`src/rtl/lv_efuse_ctrl_pkg.sv`:
```
// lv_efuse_ctrl_pkg: shared lv efuse controller defaults and state encoding.
package lv_efuse_ctrl_pkg;
    localparam int LV_EFUSE_WORD_NUM = 8;
    localparam int LV_EFUSE_DATA_W   = 8;
    localparam int LV_EFUSE_STRB_CYC = 4;
    typedef enum logic [2:0] {IDLE, SETUP, STROBE, CAPTURE, DONE} efuse_state_e;
endpackage

```
`src/rtl/lv_efuse_ctrl.sv`:
```
// lv_efuse_ctrl: sequential efuse word loader with register-bank writeback and XOR checksum.
module lv_efuse_ctrl
    import lv_efuse_ctrl_pkg::*;
#(
    parameter int EFUSE_WORD_NUM = LV_EFUSE_WORD_NUM,
    parameter int EFUSE_DATA_W   = LV_EFUSE_DATA_W,
    parameter int EFUSE_STRB_CYC = LV_EFUSE_STRB_CYC
) (
    input  logic                              i_clk,
    input  logic                              i_rst_n,
    input  logic                              i_power_on,
    input  logic                              i_fsm_efuse_load_en,
    output logic                              o_efuse_fsm_load_done,
    output logic                              o_efuse_cs,
    output logic [$clog2(EFUSE_WORD_NUM)-1:0] o_efuse_addr,
    output logic                              o_efuse_rd_strb,
    input  logic [EFUSE_DATA_W-1:0]           i_efuse_rdata,
    output logic                              o_reg_wr_en,
    output logic [$clog2(EFUSE_WORD_NUM)-1:0] o_reg_wr_addr,
    output logic [EFUSE_DATA_W-1:0]           o_reg_wr_data,
    output logic                              o_efuse_busy,
    output logic                              o_efuse_chk_err
);
    localparam int AW = $clog2(EFUSE_WORD_NUM);
    localparam logic [AW-1:0] LAST_IDX = AW'(EFUSE_WORD_NUM - 1);
    localparam logic [3:0] LAST_CNT = 4'(EFUSE_STRB_CYC - 1);

    efuse_state_e state, next;
    logic [AW-1:0] idx, idx_nxt;
    logic [3:0] cnt, cnt_nxt;
    logic [EFUSE_DATA_W-1:0] acc;
    logic start, sel, capture;

    always_comb begin
        next = state;
        idx_nxt = idx;
        cnt_nxt = cnt;
        case (state)
            IDLE: if (i_fsm_efuse_load_en) begin
                next = SETUP;
                idx_nxt = '0;
            end
            SETUP: begin
                next = STROBE;
                cnt_nxt = '0;
            end
            STROBE: if (cnt == LAST_CNT) next = CAPTURE; else cnt_nxt = cnt + 4'd1;
            CAPTURE: if (idx == LAST_IDX) next = DONE; else begin
                next = SETUP;
                idx_nxt = idx + AW'(1);
            end
            default: next = IDLE;
        endcase
        if (!i_power_on) next = IDLE;
    end

    assign start = state == IDLE && next == SETUP;
    assign sel = next == SETUP || next == STROBE || next == CAPTURE;
    assign capture = state == CAPTURE && i_power_on;

    // Outputs are registered from the next-state view so they line up with the state they describe.
    always_ff @(posedge i_clk or negedge i_rst_n) begin
        if (!i_rst_n) begin
            state <= IDLE;
            idx <= '0;
            cnt <= '0;
            acc <= '0;
            o_efuse_cs <= 1'b0;
            o_efuse_rd_strb <= 1'b0;
            o_efuse_addr <= '0;
            o_efuse_busy <= 1'b0;
            o_efuse_fsm_load_done <= 1'b0;
            o_reg_wr_en <= 1'b0;
            o_reg_wr_addr <= '0;
            o_reg_wr_data <= '0;
            o_efuse_chk_err <= 1'b0;
        end else begin
            state <= next;
            idx <= idx_nxt;
            cnt <= cnt_nxt;
            o_efuse_cs <= sel;
            o_efuse_rd_strb <= next == STROBE;
            o_efuse_addr <= sel ? idx_nxt : '0;
            o_efuse_busy <= next != IDLE;
            o_efuse_fsm_load_done <= next == DONE;
            o_reg_wr_en <= capture;
            if (capture) begin
                o_reg_wr_addr <= idx;
                o_reg_wr_data <= i_efuse_rdata;
            end
            acc <= start ? '0 : capture ? acc ^ i_efuse_rdata : acc;
            // acc holds words 0..N-2 while the last word is on the bus
            o_efuse_chk_err <= start ? 1'b0 : (capture && next == DONE) ? acc != i_efuse_rdata : o_efuse_chk_err;
        end
    end
endmodule
```
`config.mk`:
```
export PLATFORM = ihp-sg13g2
export DESIGN_NAME = lv_efuse_ctrl
export DESIGN_NICKNAME = d
export VERILOG_FILES = /design/src/rtl/lv_efuse_ctrl_pkg.sv /design/src/rtl/lv_efuse_ctrl.sv
export SDC_FILE = /design/constraint.sdc
export NUM_CORES = 1
export LEC_CHECK = 0
export ABC_CLOCK_PERIOD_IN_PS = 1000
export BUFFER_PORTS_ARGS = -buffer_cell sg13g2_buf_2
export CORE_MARGIN = 20
export CORE_UTILIZATION = 35
export DETAILED_ROUTE_END_ITERATION = 12
export MAX_ROUTING_LAYER = Metal4
export SLEW_MARGIN = 10
export SYNTH_ARGS = -nofsm -noshare
export SYNTH_HDL_FRONTEND = slang
export SYNTH_SLANG_ARGS = --single-unit
```
`constraint.sdc`:
```
create_clock -name i_clk -period 1 [get_ports i_clk]
set_clock_uncertainty 0.1 [all_clocks]
set_input_delay 0.2 -clock i_clk [delete_from_list [all_inputs] [get_ports i_clk]]
set_output_delay 0.2 -clock i_clk [all_outputs]
set_load 0.03 [all_outputs]
```
## Word level (Yosys, flattened, before mapping)

Index checks and enable logic that the tools add are counted.
W data, S select, Z words.

- Register bits after elaboration: 38
- Logic and storage cells: 53

- Add/sub/neg operators: 2
- Equal/unequal tests: 11
- Multiplexer cells: 15
- Bitwise gates (word level): 1
- Reduce and logical (&&, ||, !) cells: 11

Operators by type and width:

| operator | number |
|---|---|
| $mux W3 | 7 |
| $mux W8 | 2 |
| $eq A3 B2 Y1 const B | 4 |
| $pmux W3 S4 | 1 |
| $ne A8 B8 Y1 | 1 |
| $pmux W4 S2 | 1 |
| $xor A8 B8 Y8 | 1 |
| $eq A3 B1 Y1 const B | 2 |
| $eq A3 B3 Y1 const B | 2 |
| $pmux W3 S2 | 1 |
| $reduce_bool A2 Y1 | 3 |
| $add A4 B1 Y4 const B | 1 |
| $eq A4 B2 Y1 const B | 1 |
| $mux W4 | 1 |
| $add A3 B1 Y3 const B | 1 |
| $logic_and A1 B1 Y1 | 3 |
| $logic_not A3 Y1 | 1 |
| $reduce_bool A3 Y1 | 1 |
| $logic_or A1 B1 Y1 | 2 |
| $mux W1 | 2 |
| $ne A2 B2 Y1 const B | 1 |
| $reduce_and A2 Y1 | 1 |

## Depth between registers and ports, before layout

Gate-level depths: netlist (run 1).

- Word-level depth: 8
- Gate-level depth with buffers: 6
- Gate-level depth less buffers: 4

## Least setup slack after synthesis (run 1)

Ideal clock, no wire load.

- Path type: register to register
- From: register, netlist name o_efuse_fsm_load_done
- To: register o_reg_wr_addr[1]
- Data arrival time: 872 ps
- Data required time: 778 ps
- Path slack: -95 ps
- Stages on the path, launching flop included: 5
- Path buffers: 1
- Clock period less this slack: 1,095 ps
- Cells stage by stage: dfrbpq_1 > nand2b_1 > nor2_2 > buf_8 > mux2_1

RTL lines:

| item | RTL line | source |
|---|---|---|
| end signal: assignment | lv_efuse_ctrl.sv:88 | `o_reg_wr_addr <= idx;` |
| end: declaration | lv_efuse_ctrl.sv:19 | `output logic [$clog2(EFUSE_WORD_NUM)-1:0] o_reg_wr_addr,` |

## Final worst setup path (run 1)

- From: register state[0]
- To: register acc[2]

- Word-level cells in the longest chain between the ends: 6
- Elaborated cells on any way between the ends: 13
- Those cells by class: 4 x eq/ne; 5 x mux; 4 x reduce/logical

Ends and longest elaborated chain:

| item | RTL line | source |
|---|---|---|
| start: declaration | lv_efuse_ctrl.sv:28 | `efuse_state_e state, next;` |
| start signal: assignment | lv_efuse_ctrl.sv:78 | `state <= next;` |
| $eq A3 B2 Y1, or another cell as far along | lv_efuse_ctrl.sv:38, lv_efuse_ctrl.sv:59 |  |
| $pmux W3 S4 | lv_efuse_ctrl.sv:38 | `case (state)` |
| $mux W3 | lv_efuse_ctrl.sv:54 | `if (!i_power_on) next = IDLE;` |
| $eq A3 B1 Y1 | lv_efuse_ctrl.sv:57 | `assign start = state == IDLE && next == SETUP;` |
| $logic_and A1 B1 Y1 | lv_efuse_ctrl.sv:57 |  |
| $mux W8 or $reduce_bool A2 Y1 (tied branches) | -- |  |
| end signal: assignment | lv_efuse_ctrl.sv:91 | `acc <= start ? '0 : capture ? acc ^ i_efuse_rdata : acc;` |
| end: declaration | lv_efuse_ctrl.sv:31 | `logic [EFUSE_DATA_W-1:0] acc;` |

Parallel ways exist; a longest one is shown, timed or not.
A chain may end at the register's enable or synchronous reset.

==> flow_metrics.tcl, run 1 <==
set metrics [dict create \
    min_period_ns 0.968 \
    die_area_um2 18000 \
    cts.htree.levels 3 \
    path_clk_slew_ns 0.04 \
    min_path_type "in -> reg" \
    post_synth_mux_area_share_pct 2.34 \
    detail_route.iter0.violations 59 \
    wl_um 5620 \
    taps 0 \
    cell_types_occupying_the_most_area_after_synthesis "sg13g2_dfrbpq_1 (58%), sg13g2_xnor2_1 (4.2%), sg13g2_o21ai_1 (3.8%)" \
    power_leakage_nw 303 \
    power_frac_comb_pct 17.5 \
    worstSkewPairLatency_ns 0.23 \
    synth_top_flop_cell "sg13g2_dfrbpq_1" \
    grt_pass1_vias 1490 \
    drive_gt1_share_pct 28.5 \
    slew_of_the_pin_with_the_lowest_slew_margin_ns 0.139 \
    synth.distinct_cells 26 \
    ctsLongestPathBuffers 2 \
    sinks_on_clock_net 37 \
    ctsHoldBuffers 0 \
    vias 1353 \
    grt_util_all_layers_pct 6.35 \
    tritoncts "done" \
    synthesis.area_um2 3110 \
    cap_viol_max_count 0 \
    xor_xnor_fraction_of_synth_area_pct 7.94 \
    synth.avg_cell_area_um2 18.8 \
    synth-seq-area-share_pct 58.4 \
    diodes 0 \
    max-vdd-ir-drop_mv 7.02 \
    filler_cell_count 500 \
    power.share.switching_pct 21.4 \
    setup_viol 0 \
    wl_per_cell_um 21.9 \
    slew_headroom_pct 94.5 \
    drt_pre_antenna_iters 4 \
    hold_violation_count_in_the_final_report 0 \
    floorplan.rows 24 \
    floorplan.initialDensity_pct 36.6 \
    antenna_found_initial 0 \
    area.growth.synth_to_final_pct 29.1 \
    fmax_mhz 1030 \
    worst_ep_required_time_ns 1.00 \
    globalplace.congestion 0.584 \
    layout.cells.non_filler 256 \
    yosysTopAreaCellShare_pct 58.4 \
    yosysTopAreaCell "sg13g2_dfrbpq_1" \
    power_report.internal_total_mw 2.99 \
    report.final.slew_viol_count 0 \
    drt_drc_violations_left 0 \
    worst_setup_path_start_kind "flip-flop" \
    combinational_family_with_the_most_area_after_synthesis "simple AND/OR/NAND/NOR gates" \
    cp_data_arrival_time_ns 0.97 \
    cts_made_buffers 9 \
    vias_per_cell 5.29 \
    final_core_util_pct 47.2 \
    sequentialPowerShare_pct 63.0 \
    critical_path.endpoint_type "flip-flop" \
    pin_count_of_the_biggest_net_entering_global_routing 9 \
    design.core.area_um2 8490 \
    crit_fanout 8 \
    run_status "finished clean" \
    synth_seq_cells 37 \
    share_of_the_cycle_needed_by_the_critical_path_after_routing_pct 96.8 \
    ctsRootBufferMaster "sg13g2_buf_4" \
    grt_setup_unrepaired "true" \
    hold_slack_ns 0.0372 \
    num_io_pins 32 \
    wire_length_of_the_first_global_routing_pass_um 8860 \
    synthSimpleGateAreaFrac_pct 17.8 \
    synth.yosys.warnings 1 \
    die_y_um 134 \
    dp.cells 232 \
    powerDensity_nw_per_um2 947 \
    overflow 0 \
    design_power_total_mw 3.80 \
    die-width_um 134 \
    syn_inst 165 \
    antenna_left 0 \
    number_of_nets_in_the_synthesized_netlist 177 \
    setup_total_neg_slack_ns 0 \
    port_buffer_cells 31 \
    net_count_reported_at_finish 263 \
    criticalPathCategory "reg -> reg" \
    netSwitchingPower_uw 814 \
    synth_compound_area_share_pct 8.70 \
    hpwlAfterDp_um 4220 \
    fanout_violations 0 \
    part_of_the_total_power_dissipated_in_the_clock_network_pct 19.5 \
]
-- registers in the layout (all words and copies together), names as in the netlist, 2 cells and up --
| name | cells |
|---|---|
| idx | 3 |
| state | 2 |
| o_reg_wr_addr | 3 |
| cnt | 4 |
| o_efuse_addr | 3 |
| o_reg_wr_data | 8 |
| acc | 8 |
-- worst max-delay path, cell delays in order, from the launching register on --
cell             delay (ns)
sg13g2_dfrbpq_2        0.22
sg13g2_and2_1          0.13
sg13g2_buf_8           0.09
sg13g2_nand3_1         0.12
sg13g2_xor2_1          0.12
sg13g2_nor2_1          0.06
-- final timing paths --
check                      cells past startpoint               end              from  slack [ns]
setup reg to reg                               5            acc[2]          state[0]        0.03
hold reg to reg                                2  o_reg_wr_data[2]  o_reg_wr_data[2]        0.20
setup / recovery                               5            acc[2]          state[0]        0.03
max in group asynchronous                      2          state[0]           i_rst_n        0.50
hold / removal                                 3          state[0]        i_power_on        0.04
min in group asynchronous                      1  o_reg_wr_data[0]           i_rst_n        0.10
-- cells in the final DEF (no fill, tap or decap) --
cell type        instances
sg13g2_buf_2            40
sg13g2_dfrbpq_1         34
sg13g2_buf_1            34
sg13g2_inv_1            18
sg13g2_nor2_1           14
sg13g2_o21ai_1          13
sg13g2_buf_4            12
sg13g2_nand3_1          11
sg13g2_a21oi_1          11
sg13g2_xnor2_1           9
sg13g2_xor2_1            8
sg13g2_buf_8             6
sg13g2_nand2b_1          5
sg13g2_and2_1            4
sg13g2_mux2_1            4
sg13g2_nand4_1           4
sg13g2_nor2_2            3
sg13g2_and3_1            3
sg13g2_nand2_2           3
sg13g2_a21o_1            3
sg13g2_dfrbpq_2          3
sg13g2_nor2b_2           2
sg13g2_nor3_1            2
sg13g2_nand3b_1          2
sg13g2_nand2b_2          1
sg13g2_and2_2            1
sg13g2_nor3_2            1
sg13g2_a21oi_2           1
sg13g2_and4_1            1
sg13g2_nand2_1           1
sg13g2_or2_1             1
sg13g2_nor2b_1           1
-- per-stage QoR --
stage / area (µm²) / worst slack [ns]
after global routing: 4010 / -0.0260
after floorplan: 3110 / -0.0302
after detailed placement: 3650 / -0.0399
after global placement: 3650 / -0.0282
final: 4010 / 0.0321
after CTS: 3850 / -0.00667
-- cell type report --
| type | count | area, µm² | area share [%] |
|---|---|---|---|
| timing repair buffer | 79 | 766 | 19.1 |
| inverter | 15 | 81.6 | 2.04 |
| clock inverter | 3 | 16.3 | 0.407 |
| multi-input combinational | 109 | 1170 | 29.2 |
| clock buffer | 13 | 160 | 3.98 |
| sequential | 37 | 1820 | 45.3 |
-- synthesized netlist by cell type, types with 2 or more instances --
master / number
sg13g2_a21o_1: 3
sg13g2_a21oi_1: 11
sg13g2_and2_1: 5
sg13g2_and3_1: 3
sg13g2_buf_8: 2
sg13g2_dfrbpq_1: 37
sg13g2_inv_1: 15
sg13g2_mux2_1: 4
sg13g2_nand2_1: 4
sg13g2_nand2b_1: 6
sg13g2_nand3_1: 11
sg13g2_nand3b_1: 2
sg13g2_nand4_1: 4
sg13g2_nor2_1: 15
sg13g2_nor2_2: 2
sg13g2_nor2b_2: 2
sg13g2_nor3_1: 3
sg13g2_o21ai_1: 13
sg13g2_xnor2_1: 9
sg13g2_xor2_1: 8
-- cell families after synthesis --
| family | count (synthesis) |
|---|---|
| AND/OR/NAND/NOR | 60 |
| flip-flops | 37 |
| AO/OA/AOI/OAI | 28 |
| buffers and inverters | 19 |
| XOR/XNOR | 17 |
| multiplexers | 4 |
-- power groups by stage --
stage          Combinational, mW  Clock (mW)  Sequential [mW]
2_1_floorplan              0.241           0             2.56
3_3_place_gp               0.633           0             2.41
3_5_place_dp               0.638           0             2.42
4_1_cts                    0.645       0.767             2.39
5_1_grt                    0.733       0.828             2.41
6_report                   0.664       0.742             2.39
-- routing by layer --
| layer | routed length [µm] | GRT usage [%] |
|---|---|---|
| Metal5 | 0 | - |
| Metal4 | 54 | 0 |
| Metal3 | 2560 | 7.29 |
| Metal2 | 3010 | 11.5 |
-- what timing repair did --
action / CTS / global route
gates resized for setup: 4 / 13
pin swaps: 1 / 13
cloned: 0 / 0
setup buffers: 1 / 7
endpoints found under the setup margin: 6 / 34
Note: power is estimated with default switching activity, not from simulation.
==> run 2, diff against run 1 <==
Settings changed: CORE_UTILIZATION 35 to 50, PLACE_DENSITY set to 0.77.
==> run 2 against run 1 <==
Register-to-register slack worse by 0.03 ns. Utilization up 19 points. Final cell count down 4.3%. Critical path depth unchanged. Total power down 1.9%. Die area down 22%. Cell area down 2.6%. Sequential power about the same. Critical path type unchanged. Setup slack worse by 0.029 ns. Global-route usage up 1.6 points.
==> flow_metrics.tcl, run 2 (synthesis gave the netlist of run 1 again) <==
set metrics [dict create \
    run_status "finished clean" \
    powerDensity_nw_per_um2 955 \
    sinks_on_clock_net 37 \
    pin_count_of_the_biggest_net_entering_global_routing 9 \
    slew_headroom_pct 90.4 \
    worstSkewPairLatency_ns 0.22 \
    hold_path.startpoint "i_power_on" \
    cts.htree.levels 3 \
    ctsLongestPathBuffers 2 \
    grt_setup_unrepaired "true" \
    crit_fanout 6 \
    route.metal4.wl_um 232 \
    timing.critical_path.cells "nor2b_2 > buf_4 > nand4_1 > a21o_1 > o21ai_1" \
    hold_slack_ns 0.0575 \
    diodes 0 \
    tritoncts "done" \
    largestRegisters "acc: 8 flops, o_reg_wr_data: 8 flops, cnt: 4 flops" \
    detail_route.iter0.violations 107 \
    metal2_wirelength_um 3080 \
    floorplan.rows 20 \
    power_leakage_nw 153 \
    rr_endpoint "cnt[2]" \
    slew_of_the_pin_with_the_lowest_slew_margin_ns 0.242 \
    setup_viol 0 \
    fmax_mhz 1000 \
    min_period_ns 0.997 \
    die-width_um 119 \
    overflow 0 \
    vias_per_cell 5.89 \
    timing.reg2reg.setup_slack_ns 0.003 \
    grt_util_all_layers_pct 7.98 \
    part_of_the_total_power_dissipated_in_the_clock_network_pct 17.9 \
    wl_per_cell_um 23.1 \
    ctsHoldBuffers 0 \
    power.share.switching_pct 21.3 \
    slowest_delay_ns 0.21 \
    max-vdd-ir-drop_mv 8.99 \
    ctsRootBufferMaster "sg13g2_buf_4" \
    fanout_violations 0 \
    sequentialPowerShare_pct 64.5 \
    worst_ep_required_time_ns 0.98 \
    report.final.slew_viol_count 0 \
    netSwitchingPower_uw 796 \
    globalplace.congestion 0.603 \
    drt_pre_antenna_iters 4 \
    drt_drc_violations_left 0 \
    design_power_total_mw 3.73 \
    taps 0 \
    wire_length_of_the_first_global_routing_pass_um 8630 \
    drive_gt1_share_pct 29.8 \
    critical_path.endpoint_type "flip-flop" \
    layout.cells.most_common "sg13g2_buf_2" \
    power_report.internal_total_mw 2.93 \
    min_delay_worst_endpoint "state[0]" \
    floorplan.initialDensity_pct 52.5 \
    port_buffer_cells 31 \
    path_clk_slew_ns 0.04 \
    timing.hold.worst_path_depth 3 \
    share_of_the_cycle_needed_by_the_critical_path_after_routing_pct 99.7 \
    most-common-layout-cells "sg13g2_buf_2 (39), sg13g2_dfrbpq_1 (32), sg13g2_buf_1 (25), sg13g2_inv_1 (18), sg13g2_nor2_1 (14)" \
    hpwlAfterDp_um 4250 \
    antenna_found_initial 0 \
    antenna_left 0 \
    num_io_pins 32 \
    filler_cell_count 275 \
    number_of_cells_traversed_by_the_worst_register_to_register_path 5 \
    grt_pass1_vias 1424 \
    design.core.area_um2 5910 \
    hold_violation_count_in_the_final_report 0 \
    cts_made_buffers 9 \
    min_path_type "in -> reg" \
    power_frac_comb_pct 17.6 \
    worst_setup_path_start_kind "flip-flop" \
    vias 1443 \
    die_area_um2 14100 \
    net_count_reported_at_finish 256 \
    cp_data_arrival_time_ns 0.98 \
    r2r-start "state[1]" \
    area.growth.synth_to_final_pct 25.8 \
    wl_um 5650 \
    cap_viol_max_count 0 \
    criticalPathCategory "reg -> reg" \
    die_y_um 119 \
    timing.critical_path.slowest_stage_cell "sg13g2_dfrbpq_2" \
    routed-wl-metal3_um 2340 \
]
==> run 2: metrics by stage <==
stage / instance area, µm² / cells / TNS [ns] / worst slack (ns) / utilization, %
after floorplan: 3110 / 165 / -0.0302 / -0.0302 / -
final: 3910 / 245 / 0 / 0.00330 / 66.0
after CTS: 3770 / 238 / 0 / 0.00211 / 63.7
after global routing: 3910 / 245 / -0.211 / -0.0433 / 66.0
after detailed placement: 3620 / 226 / -0.321 / -0.0466 / 61.1
after global placement: 3620 / 226 / -0.0485 / -0.0220 / 61.1
==> run 2: repair_timing <==
action                     4_1_cts  5_1_grt
pin swaps                        0        8
setup buffers                    0        7
resized for setup                3       14
setup endpoints to repair       14       27
==> run 2: layer usage <==
metal   global-route usage [%]  part of all wire (%)
Metal2                    15.0                    54
Metal3                    8.52                    41
Metal4                   0.204                   4.1
Metal5                       -                     0
==> run 2: how the worst max path moves through the flow <==
stage | start | endpoint | slack, ns | depth (start not counted)
after CTS | state[1] | cnt[2] | 0.002 | 5
final | state[1] | cnt[2] | 0.003 | 5
after detailed placement | i_power_on | acc[1] | -0.05 | 5
after global routing | state[1] | cnt[2] | -0.04 | 5
after global placement | i_power_on | acc[2] | -0.02 | 5
after floorplan | o_efuse_fsm_load_done | o_reg_wr_addr[1] | -0.03 | 4
==> run 2: power groups by stage <==
| stage | sequential (mW) | combinational, mW | clock (mW) |
|---|---|---|---|
| 6_report | 2.41 | 0.657 | 0.666 |
| 5_1_grt | 2.42 | 0.718 | 0.739 |
| 4_1_cts | 2.40 | 0.638 | 0.685 |
| 3_5_place_dp | 2.42 | 0.632 | 0 |
| 3_3_place_gp | 2.41 | 0.617 | 0 |
| 2_1_floorplan | 2.56 | 0.241 | 0 |
==> run 2: worst max-delay path: cells and delay by family (launching register included) <==
kind / cells / cell delay (ns)
AO/OA/AOI/OAI: 2 / 0.19
buffers and inverters: 1 / 0.12
AND/OR/NAND/NOR: 2 / 0.23
flip-flops: 1 / 0.21
==> run 2: layout make-up <==
cell class                 count  area, µm²  share of cell area [%]
clock buffer                   9        131                    3.34
clock inverter                 3       16.3                   0.418
inverter                      15       81.6                    2.09
multi-input combinational    109       1170                    29.9
sequential                    37       1820                    46.6
timing repair buffer          72        688                    17.6
==> run 3, diff against run 2 <==
Settings changed: CORE_UTILIZATION 50 to 48, HOLD_SLACK_MARGIN set to 0.02, PLACE_DENSITY 0.77 to 0.75.
==> run 3 against run 2 <==
First-iteration DRC count fell by 35%. Clock power grew 7.8%. Largest power group unchanged. Sequential share of layout area shrank 0.39 points. Cell area grew 0.74%. Global-route usage hardly changed. Critical path type unchanged. Sequential cell count stayed put. Total power rose by 1.3%. Non-clock buffer count down 1.
==> flow_metrics.tcl, run 3 (synthesis gave the netlist of run 1 again) <==
set metrics [dict create \
    run_status "finished clean" \
    cp_data_arrival_time_ns 0.99 \
    fanout_violations 0 \
    worst_ep_required_time_ns 1.00 \
    criticalPathCategory "reg -> reg" \
    min_path_type "in -> async" \
    final_critical_path_setup_slack_ns 0.0122 \
    placement.setup.worst_slack_ns -0.0780 \
    groute.layer.metal4.usage_pct 0.233 \
    route.metal4.wl_um 290 \
    cts.htree.levels 3 \
    wl_um 5720 \
    ctsRootBufferMaster "sg13g2_buf_4" \
    worst_setup_path_start_kind "flip-flop" \
    taps 0 \
    power_leakage_nw 157 \
    floorplan.initialDensity_pct 51.3 \
    number_of_cells_traversed_by_the_worst_register_to_register_path 4 \
    filler_cell_count 302 \
    multi_input_comb_area_um2 1170 \
    layout.cells.non_filler 248 \
    critical_path.endpoint_type "flip-flop" \
    rr_endpoint "acc[2]" \
    setup_viol 0 \
    timing.reg2reg.setup_slack_ns 0.01 \
    overflow 0 \
    gr-max-usage-layer "Metal2" \
    hold_violation_count_in_the_final_report 0 \
    die-width_um 120 \
    drt_pre_antenna_iters 4 \
    global_route.usage.metal3_pct 7.96 \
    setup_total_neg_slack_ns 0 \
    pin_count_of_the_biggest_net_entering_global_routing 9 \
    vias 1424 \
    cts_made_buffers 9 \
    die_y_um 120 \
    floorplan.rows 20 \
    path_clk_slew_ns 0.04 \
    antenna_found_initial 0 \
    finalInstanceArea_um2 3940 \
    detail_route.iter0.violations 70 \
    max-vdd-ir-drop_mv 5.76 \
    drive_gt1_share_pct 27.4 \
    slew_headroom_pct 91.8 \
    worstSkewPairLatency_ns 0.22 \
    design.core.area_um2 6060 \
    routed-wl-metal3_um 2250 \
    die_area_um2 14500 \
    ctsHoldBuffers 0 \
    wire_length_of_the_first_global_routing_pass_um 8930 \
    slew_of_the_pin_with_the_lowest_slew_margin_ns 0.205 \
    report.final.slew_viol_count 0 \
    net_count_reported_at_finish 255 \
    postPlaceCellArea_um2 3650 \
    drt_drc_violations_left 0 \
    fmax_mhz 1010 \
    largestRegisters "acc: 8 flops, o_reg_wr_data: 8 flops, cnt: 4 flops" \
    antenna_left 0 \
    grt_pass1_vias 1459 \
    most-common-layout-cells "sg13g2_buf_2 (36), sg13g2_dfrbpq_1 (33), sg13g2_buf_1 (32), sg13g2_inv_1 (18)" \
    cap_viol_max_count 0 \
    num_io_pins 32 \
    area.growth.synth_to_final_pct 26.7 \
    vias_per_cell 5.74 \
    powerDensity_nw_per_um2 959 \
    dp.cells 226 \
    r2r-start "o_efuse_fsm_load_done" \
    hpwlAfterDp_um 4350 \
    ctsLongestPathBuffers 2 \
    grt_setup_unrepaired "true" \
    port_buffer_cells 31 \
    diodes 0 \
    grt_util_all_layers_pct 8.02 \
    layout.cells.most_common "sg13g2_buf_2" \
    tritoncts "done" \
    sequential_cell_area_um2 1820 \
    wl_per_cell_um 23.1 \
    share_of_the_cycle_needed_by_the_critical_path_after_routing_pct 98.8 \
    metal2_wirelength_um 3180 \
    globalRoutemetal2Util_pct 15.9 \
    min_period_ns 0.988 \
    crit_fanout 8 \
    sinks_on_clock_net 37 \
    globalplace.congestion 0.620 \
]
[run 3: cell types whose count changed in the layout (fill, tap and decap cells not counted), moves of 2 or more]
cell          delta
sg13g2_buf_2     -3
sg13g2_buf_8     +2
sg13g2_buf_1     +7
sg13g2_buf_4     -3
[run 3: what timing repair did]
action / CTS / global route
endpoints found under the hold margin: 0 / 0
pin swaps: 3 / 15
cloned: 0 / 0
endpoints found under the setup margin: 11 / 28
setup buffers: 1 / 6
gates resized for setup: 4 / 11
[run 3: worst max path at each step]
stage | startpoint | cells past startpoint | slack (ns) | to
detailed placement | i_power_on | 5 | -0.08 | acc[2]
floorplan | o_efuse_fsm_load_done | 4 | -0.03 | o_reg_wr_addr[1]
global placement | i_power_on | 5 | -0.02 | acc[2]
finish | o_efuse_fsm_load_done | 4 | 0.01 | acc[2]
global route | state[0] | 5 | -0.03 | acc[7]
CTS | state[1] | 4 | 0.0001 | o_efuse_addr[1]
[run 3: layer usage]
| metal | share of wire, % | up-vias |
|---|---|---|
| Metal1 | - | 746 |
| Metal2 | 56 | 628 |
| Metal3 | 39 | 50 |
| Metal4 | 5.1 | 0 |
| Metal5 | 0 | - |
[run 3: critical path, stage by stage (launching register included)]
cell and delay (ns):
sg13g2_dfrbpq_2 0.21, sg13g2_nor2b_2 0.17, sg13g2_nand3_1 0.18, sg13g2_xor2_1 0.13, sg13g2_nor2_1 0.07
[run 3: area by class of cell]
type | count | area share, %
Multi-Input combinational cell | 109 | 29.8
Clock buffer | 13 | 4.06
Clock inverter | 3 | 0.415
Inverter | 15 | 2.07
Sequential cell | 37 | 46.2
Timing Repair Buffer | 71 | 17.4
[run 3: where the power goes]
group	switching, mW	internal (mW)
Clock	0.335	0.383
Combinational	0.377	0.274
Sequential	0.0945	2.31
[run 3: per-stage QoR]
stage	hold slack, ns	util (%)	power (mW)
3_5_place_dp	0.195	60.3	3.07
4_1_cts	0.0854	63.6	3.80
6_report	0.0936	64.9	3.78
2_1_floorplan	0.179	-	2.80
3_3_place_gp	0.189	60.3	3.04
5_1_grt	0.0765	64.9	3.93
